[config.mk]
export PLATFORM = asap7
export DESIGN_NAME = oam_dma
export DESIGN_NICKNAME = d
export VERILOG_FILES = /design/src/rtl/oam_dma.sv
export SDC_FILE = /design/constraint.sdc
export NUM_CORES = 1
export LEC_CHECK = 0
export ABC_CLOCK_PERIOD_IN_PS = 641
export BUFFER_PORTS_ARGS = -buffer_cell BUFx2_ASAP7_75t_R
export CORE_ASPECT_RATIO = 0.7
export CORE_MARGIN = 2
export CORE_UTILIZATION = 50
export CORNER = BC
export CTS_BUF_LIST = BUFx16f_ASAP7_75t_R
export DETAILED_ROUTE_END_ITERATION = 8
export GPL_TIMING_DRIVEN = 0
export HOLD_SLACK_MARGIN = 6.0
export PLACE_DENSITY = 0.95
export SETUP_SLACK_MARGIN = 2.0
export SYNTH_ARGS = -nofsm -noshare
export SYNTH_HDL_FRONTEND = slang
export SYNTH_SLANG_ARGS = --single-unit
[constraint.sdc]
# times in ps, capacitances in fF
create_clock -name clk -period 641 [get_ports clk]
set_input_delay 160.25 -clock clk [delete_from_list [all_inputs] [get_ports clk]]
set_output_delay 160.25 -clock clk [all_outputs]
set_load 5 [all_outputs]
[src/rtl/oam_dma.sv]
// Sprite DMA: a CPU write to DMA_REG_ADDR halts the CPU and copies one page into PPU OAM.
// Build option OAM_DMA_ODD_ALIGN_EN adds the parity flop and ALIGN state (513/514-cycle halts).
module oam_dma #(
    parameter logic [15:0] DMA_REG_ADDR  = 16'h4014,
    parameter logic [15:0] OAM_DATA_ADDR = 16'h2004,
    parameter int          XFER_LEN      = 256
) (
    input  logic        clk,
    input  logic        rst,
    input  logic        cpu_ce,
    input  logic [15:0] cpu_addr,
    input  logic [7:0]  cpu_wdata,
    input  logic        cpu_we,
    output logic        cpu_halt,
    output logic        dma_re,
    output logic [15:0] dma_addr,
    input  logic [7:0]  dma_rdata,
    output logic        oam_we,
    output logic [15:0] oam_addr,
    output logic [7:0]  oam_wdata,
    output logic        done
);

    localparam logic [7:0] LAST_IDX = 8'(XFER_LEN - 1);

    typedef enum logic [2:0] {
        S_IDLE,
        S_HALT,
`ifdef OAM_DMA_ODD_ALIGN_EN
        S_ALIGN,
`endif
        S_GET,
        S_PUT
    } state_t;

    state_t     state, state_next;
    logic [7:0] page, page_next;
    logic [7:0] idx, idx_next;
    logic       last_put;

    assign last_put = (state == S_PUT) && (idx == LAST_IDX);

    always_ff @(posedge clk or posedge rst) begin
        if (rst) begin
            state <= S_IDLE;
            page  <= 8'h00;
            idx   <= 8'h00;
        end else if (cpu_ce) begin
            state <= state_next;
            page  <= page_next;
            idx   <= idx_next;
        end
    end

`ifdef OAM_DMA_ODD_ALIGN_EN
    // Mirrors the CPU get/put cycle phase; runs regardless of state.
    logic parity;
    always_ff @(posedge clk or posedge rst) begin
        if (rst)
            parity <= 1'b0;
        else if (cpu_ce)
            parity <= ~parity;
    end
`endif

    // done lasts exactly one clk even when cpu_ce is sparse.
    always_ff @(posedge clk or posedge rst) begin
        if (rst)
            done <= 1'b0;
        else
            done <= cpu_ce && last_put;
    end

    always_comb begin
        state_next = state;
        page_next  = page;
        idx_next   = idx;
        case (state)
            S_IDLE: begin
                if (cpu_we && (cpu_addr == DMA_REG_ADDR)) begin
                    page_next  = cpu_wdata;
                    idx_next   = 8'h00;
                    state_next = S_HALT;
                end
            end
            S_HALT: begin
`ifdef OAM_DMA_ODD_ALIGN_EN
                // parity flips on this edge; GET must start on the new parity 0
                state_next = parity ? S_GET : S_ALIGN;
`else
                state_next = S_GET;
`endif
            end
`ifdef OAM_DMA_ODD_ALIGN_EN
            S_ALIGN: state_next = S_GET;
`endif
            S_GET: state_next = S_PUT;
            S_PUT: begin
                if (idx == LAST_IDX) begin
                    state_next = S_IDLE;
                end else begin
                    idx_next   = idx + 8'h01;
                    state_next = S_GET;
                end
            end
            default: state_next = S_IDLE;
        endcase
    end

    assign cpu_halt  = (state != S_IDLE);
    assign dma_re    = (state == S_GET);
    assign dma_addr  = (state == S_GET) ? {page, idx} : 16'h0000;
    assign oam_we    = (state == S_PUT);
    assign oam_wdata = (state == S_PUT) ? dma_rdata : 8'h00;
    assign oam_addr  = OAM_DATA_ADDR;

endmodule

; ---- Word level (Yosys, flattened, before mapping)
; Cells that the tools add are included.
[word_totals]
elab_cells = 29
inputBits = 36
output_inout_bits = 44
reg_bits = 20
[op_classes]
muxes = 8
reduce_logical = 9
add_sub_neg = 1
eq_ne = 7
[op_table]
columns = op, count
row1 = $mux W8, 3
row2 = $eq A16 B15 Y1 const B, 1
row3 = $mux W16, 1
row4 = $pmux W8 S2, 1
row5 = $pmux W3 S4, 1
row6 = $add A8 B1 Y8 const B, 1
row7 = $eq A8 B8 Y1 const B, 1
row8 = $eq A3 B2 Y1 const B, 2
row9 = $ne A2 B2 Y1 const B, 2
row10 = $reduce_and A4 Y1, 1
row11 = $eq A3 B1 Y1 const B, 1
row12 = $logic_and A1 B1 Y1, 3
row13 = $logic_not A3 Y1, 1
row14 = $mux W3, 1
row15 = $reduce_and A3 Y1, 1
row16 = $reduce_bool A3 Y1, 1
row17 = $mux W2, 1
row18 = $reduce_and A2 Y1, 1
row19 = $reduce_bool A2 Y1, 1

; ---- Depth between registers and ports, before layout
; Gate-level depths: netlist of run 1.
[logic_depth]
ltp_word = 4
depth_mapped = 9
depth_no_buf = 6

; ---- Worst setup path before layout of run 1
; No wires, ideal clock.
[synth_timing]
path_kind = input to output
startpoint = input dma_rdata[0]
endpoint = output oam_wdata[0]
cell_stages = 1
setup_slack_ps = 301.1
path_buffers = 0
arrival_ps = 179.6
cell_sequence = AND2x2
[synth_between]
elab_chain_cells = 1
[synth_lines]
columns = item, line_no
row1 = start: declaration, 17  ; input logic [7:0] dma_rdata,
row2 = $mux W8, 114  ; assign oam_wdata = (state == S_PUT) ? dma_rdata : 8'h00;
row3 = end: declaration, 20  ; output logic [7:0] oam_wdata,
; Every way passes these cells.

; ---- Final worst setup path of run 1
[layout_timing]
startpoint = register state[0]
endpoint = output oam_wdata[3]
[layout_between]
elab_chain_cells = 2
[layout_lines]
columns = item, line_no
row1 = start: declaration, 36  ; state_t state, state_next;
row2 = start signal: assignment, 49  ; state <= state_next;
row3 = $eq A3 B2 Y1, 114
row4 = $mux W8, 114
; Every way passes these cells.

==> results.cfg, run 1 <==
[sta]
post-route-min-period_ps = 373
tightest_slew_ps = 119
slew_violations = 0
slew_headroom_pct = 62.9
setup_violations = 0
fin_tns_setup_ps = 0
whs_ps = 41.8
rsz0062_at_grt = no
hold_viol_final = 0
max_freq_ghz = 2.68
period_share_pct = 58.2
clock_skew_ps = 1.26

[floorplan]
rows = 18
ios = 80
initial_core_util_pct = 53.5
die_area_um2 = 104
core_area_um2 = 35.4
dieHeight_um = 9.15
die_x_um = 11.4

[cts]
cts_resized = 0
cts-root-buf = BUFx16f
clk_latency_ps = 28
htree_levels = 1
clk_pin_slew_ps = 8
numCtsBuffers = 3
cts.sinks = 19
cts_hold_buf = 0
cts_setup_buffers = 0
clock_path_buffers = 2
cts_tree = built

[yosys]
synth_area_um2 = 19.0
synth_xor_area_share_pct = 0
synth_common_cells = BUFx2 (21), DFFASRHQNx1 (19), INVx1 (18)
synth_comb_area_leader = simple AND/OR/NAND/NOR gates
synth_compound_gate_area_share_pct = 16.2
synth_area_leaders = DFFASRHQNx1 (38%), BUFx2 (8.1%), NAND2x1 (7.8%)
yosysMostFrequentCell = BUFx2
yosys_warnings = 1
seq_area_frac_synth_pct = 38.0
syn_avg_cell_area_um2 = 0.123
synth_fa_ha_area_share_pct = 0
synth.distinct_cells = 29
synth_top_area_share_pct = 38.0
ys.flop_type = DFFASRHQNx1
yosysTopAreaCell = DFFASRHQNx1
async_flop_share_pct = 100
syn_inst = 154
synthSimpleGateAreaFrac_pct = 31.9
synth_seq_cells = 19

[min_path]
min_to = idx[5]
holdCritStartpoint = idx[5]
holdPathStages = 1
hold_class = flop to flop

[routing]
ant_nets = 0
m4_length_um = 60
drtIter0Drc = 26
wl_per_cell_um = 1.68
dr_wl_m3_um = 230
via_per_inst = 5.53
num_vias = 1603
routed.top_layer = M5
drtPass1Iterations = 2
drcViolationCount = 0
wl_um = 487
wl_m2_um = 145

[cells_and_area]
num-fill-cells = 185
layout-drive-gt1-share_pct = 47.2
final_util_pct = 76.4
fin_nets = 291
design_area_um2 = 27.1
n_antenna_cell = 0
syn_to_final_growth_pct = 42.7

[critical_path]
crit_path_end_kind = output port
worstPathRequired_ps = 481
reg2regPathDepth = 6
timing.rr.start = idx[1]
path_class = flop to output port
r2r-end = idx[1]
arrival_ps = 213
r2r_slack_ps = 410
crit_path_max_fanout = 10
crit_path_start_kind = flop

[power]
leakagePower_nw = 15.6
power_mw = 0.189
power_density_mw_per_mm2 = 6980
vdd_drop_max_mv = 2.86

[job]
maxCapViolations = 0

[global_routing]
overflow = 0
grt_pass1_vias = 1476
grt_pass1_wl_um = 749
grt_usage_pct = 5.67
grt_max_degree = 20

[placement]
port_buffers = 63
routabilityCongestion = 0.542
placed_cell_area_um2 = 26.1
dp_hpwl_um = 419

[outcome]
status = complete, no violations
sequential cells by signal, indices dropped and copies added (netlist names):
signal / flops
idx: 8
state: 2
done: 1
page: 8
report_power, final:
group          total, mW  leakage [nW]  internal (mW)  switching (mW)
registers         0.0486          2.23         0.0421         0.00658
clock network     0.0608          1.01         0.0432          0.0176
logic             0.0795          12.3         0.0316          0.0479
cell type report:
| type | count | area [um2] | area share [%] |
|---|---|---|---|
| Tie cell | 35 | 1.53 | 5.65 |
| Clock buffer | 3 | 0.962 | 3.55 |
| Clock inverter | 1 | 0.0583 | 0.215 |
| Inverter | 18 | 0.787 | 2.91 |
| Buffer | 23 | 1.76 | 6.52 |
| Tap cell | 36 | 1.05 | 3.88 |
| Multi-Input combinational cell | 92 | 9.13 | 33.7 |
| Timing Repair Buffer | 63 | 4.59 | 17.0 |
| Sequential cell | 19 | 7.20 | 26.6 |
through the flow:
stage,instances,setup slack [ps]
final,290,268
after global routing,290,261
after CTS,290,269
after detailed placement,286,276
after global placement,286,277
after floorplan,187,301
logic make-up after synthesis:
kind of cell,after synthesis
other,2
buffers and inverters,41
DFF,19
AOI/OAI and AO/OA,28
and+or+nand+nor,64
metal layers:
| layer | vias to the layer above | track usage, % |
|---|---|---|
| M2 | 764 | 9.99 |
| M1 | 645 | - |
| M5 | 0 | 2.84 |
| M7 | - | 0 |
| M3 | 128 | 11.5 |
| M6 | 0 | 0 |
| M4 | 66 | 3.44 |
worst max-delay path, stage by stage (launching register included):
cell         delay (ps)
DFFASRHQNx1          38
BUFx3                21
OR2x2                19
BUFx2                22
INVx1                16
BUFx2                27
AND2x2               19
BUFx2                19
worst max-delay path by stage:
stage	cells after the start	from	to	slack, ps
global placement	3	dma_rdata[2]	oam_wdata[2]	277
CTS	7	state[0]	oam_wdata[1]	269
detailed placement	3	dma_rdata[5]	oam_wdata[5]	276
finish	7	state[0]	oam_wdata[3]	268
floorplan	1	dma_rdata[0]	oam_wdata[0]	301
global route	7	state[0]	oam_wdata[3]	261
layout by cell type (no fill, tap or decap):
cell	netlist	layout
DFFASRHQNx1	19	19
AND4x1	1	1
OR3x2	1	1
OR4x1	5	5
BUFx16f	0	3
OR3x1	1	1
AND3x1	8	8
AO22x1	1	1
AO32x1	1	1
OA211x2	1	1
OR2x4	1	1
AOI21x1	2	2
NOR2x1	15	15
INVx1	18	18
BUFx6f	1	1
OR4x2	1	1
OA21x2	12	12
NAND2x1	17	17
OAI22x1	3	3
TIELOx1	1	14
AOI22x1	1	1
OR2x2	2	2
TIEHIx1	1	21
AND2x2	9	9
BUFx3	1	1
AO21x1	5	5
INVx2	0	1
OAI21x1	2	2
BUFx2	21	84
OR3x4	2	2
NAND3x2	1	1
Note: power is estimated with default switching activity, not from simulation.
==> run 2, diff against run 1 <==
Settings changed: ABC_CLOCK_PERIOD_IN_PS 641 to 390, CORE_UTILIZATION 50 to 46, PLACE_DENSITY 0.95 to 0.89.
Clock period 641 ps to 390 ps, I/O delays scaled along.
==> results.cfg, run 2 (synthesis results as in run 1) <==
[floorplan]
initial_core_util_pct = 48.6
die_x_um = 11.7
die_area_um2 = 109
ios = 80
core_area_um2 = 39.1
rows = 19
dieHeight_um = 9.37

[sta]
fin_tns_setup_ps = 0
tightest_slew_ps = 114
slew_headroom_pct = 64.5
rsz0062_at_grt = no
layout_setup_ws_ps = 82.3
slew_violations = 0
max_freq_ghz = 3.25
post-route-min-period_ps = 308
whs_ps = 41.4
hold_viol_final = 0
period_share_pct = 78.9
setup_violations = 0
clock_skew_ps = 1.68

[cts]
clk_latency_ps = 29
cts_tree = built
cts.sinks = 19
htree_levels = 1
cts_hold_buf = 0
cts_setup_buffers = 0
clk_pin_slew_ps = 8
clock_path_buffers = 2
cts_resized = 0
cts-root-buf = BUFx16f
numCtsBuffers = 3

[global_routing]
grt_use_m2_pct = 9.35
overflow = 0
top_usage_layer = M3
grt_usage_pct = 5.50
grt_max_degree = 20
grt_use_m4_pct = 3.92
grt_pass1_wl_um = 768
grt_util_m3_pct = 10.9
grt_pass1_vias = 1560

[placement]
port_buffers = 63
dp_hpwl_um = 424
routabilityCongestion = 0.532
preCtsSetupSlack_ps = 106

[critical_path]
crit_path_end_kind = output port
crit_path_start_kind = flop
path_buf_inv = 5
crit_path_max_fanout = 10
worstPathRequired_ps = 293
cp_slowest_cell = DFFASRHQNx1
cp_slowest_stage_delay_ps = 38
cp_cell_sequence = BUFx3 -> OR2x2 -> BUFx2 -> INVx1 -> BUFx2 -> AND2x2 -> BUFx2
crit_path_frequent_cell = BUFx2
crit_family = buffers and inverters
path_class = flop to output port
arrival_ps = 210

[cells_and_area]
num-fill-cells = 209
fin_nets = 291
layout-drive-gt1-share_pct = 47.2
n_antenna_cell = 0
final_cell_mix = BUFx2 (84), TIEHIx1 (21), DFFASRHQNx1 (19), INVx1 (18), NAND2x1 (17)
syn_to_final_growth_pct = 43.0
top_regs = idx x8, page x8, state x2
layout_commonest_cell = BUFx2

[routing]
ant_nets = 0
drcViolationCount = 0
drtIter0Drc = 21
num_vias = 1619
wl_per_cell_um = 1.68
via_per_inst = 5.54
wl_um = 492
drtPass1Iterations = 3

[job]
maxCapViolations = 0

[min_path]
hold_class = flop to flop

[power]
power_density_mw_per_mm2 = 11500
leakagePower_nw = 15.6
vdd_drop_max_mv = 4.54

[outcome]
status = complete, no violations
[run 2: cell counts in the layout (fill, tap and decap cells not counted)]
Identical to the previous run, type by type.
[run 2: path summary, 6_finish.rpt]
check / start / end / slack (ps) / cells after the start
max in group asynchronous: rst / idx[4] / 275 / 2
hold / removal: idx[5] / idx[5] / 41 / 1
setup / recovery: state[0] / oam_wdata[7] / 82 / 7
setup reg to reg: idx[1] / idx[2] / 157 / 5
min in group asynchronous: rst / done / 95 / 2
hold reg to reg: idx[5] / idx[5] / 41 / 1
[run 2: metal layers]
layer	routed length [um]	vias up	share of wire, %
M1	-	645	-
M2	140	766	28
M3	223	140	45
M4	70	68	14
M5	58	0	12
M6	0	0	0
M7	0	-	0
[run 2: through the flow]
step / total power [mW] / instance area, um2 / std cells / util, %
5_1_grt: 0.321 / 27.1 / 292 / 69.5
3_3_place_gp: 0.210 / 26.1 / 288 / 66.9
2_1_floorplan: 0.178 / 20.4 / 187 / -
3_5_place_dp: 0.211 / 26.1 / 288 / 66.9
4_1_cts: 0.312 / 27.1 / 292 / 69.5
6_report: 0.311 / 27.1 / 292 / 69.5
[run 2: cell type report]
cell class / count / area (um2) / share of cell area (%)
inverter: 18 / 0.787 / 2.90
sequential: 19 / 7.20 / 26.5
tie: 35 / 1.53 / 5.64
tap: 38 / 1.11 / 4.08
clock inverter: 1 / 0.0583 / 0.215
multi-input combinational: 92 / 9.13 / 33.6
timing repair buffer: 63 / 4.59 / 16.9
clock buffer: 3 / 0.962 / 3.55
buffer: 23 / 1.76 / 6.50
[run 2: power by group]
part	leakage (nW)	switching [mW]	total (mW)	internal [mW]
Clock	1.01	0.0297	0.101	0.0710
Combinational	12.3	0.0785	0.130	0.0519
Sequential	2.23	0.0111	0.0802	0.0691
Total	15.6	0.119	0.311	0.192
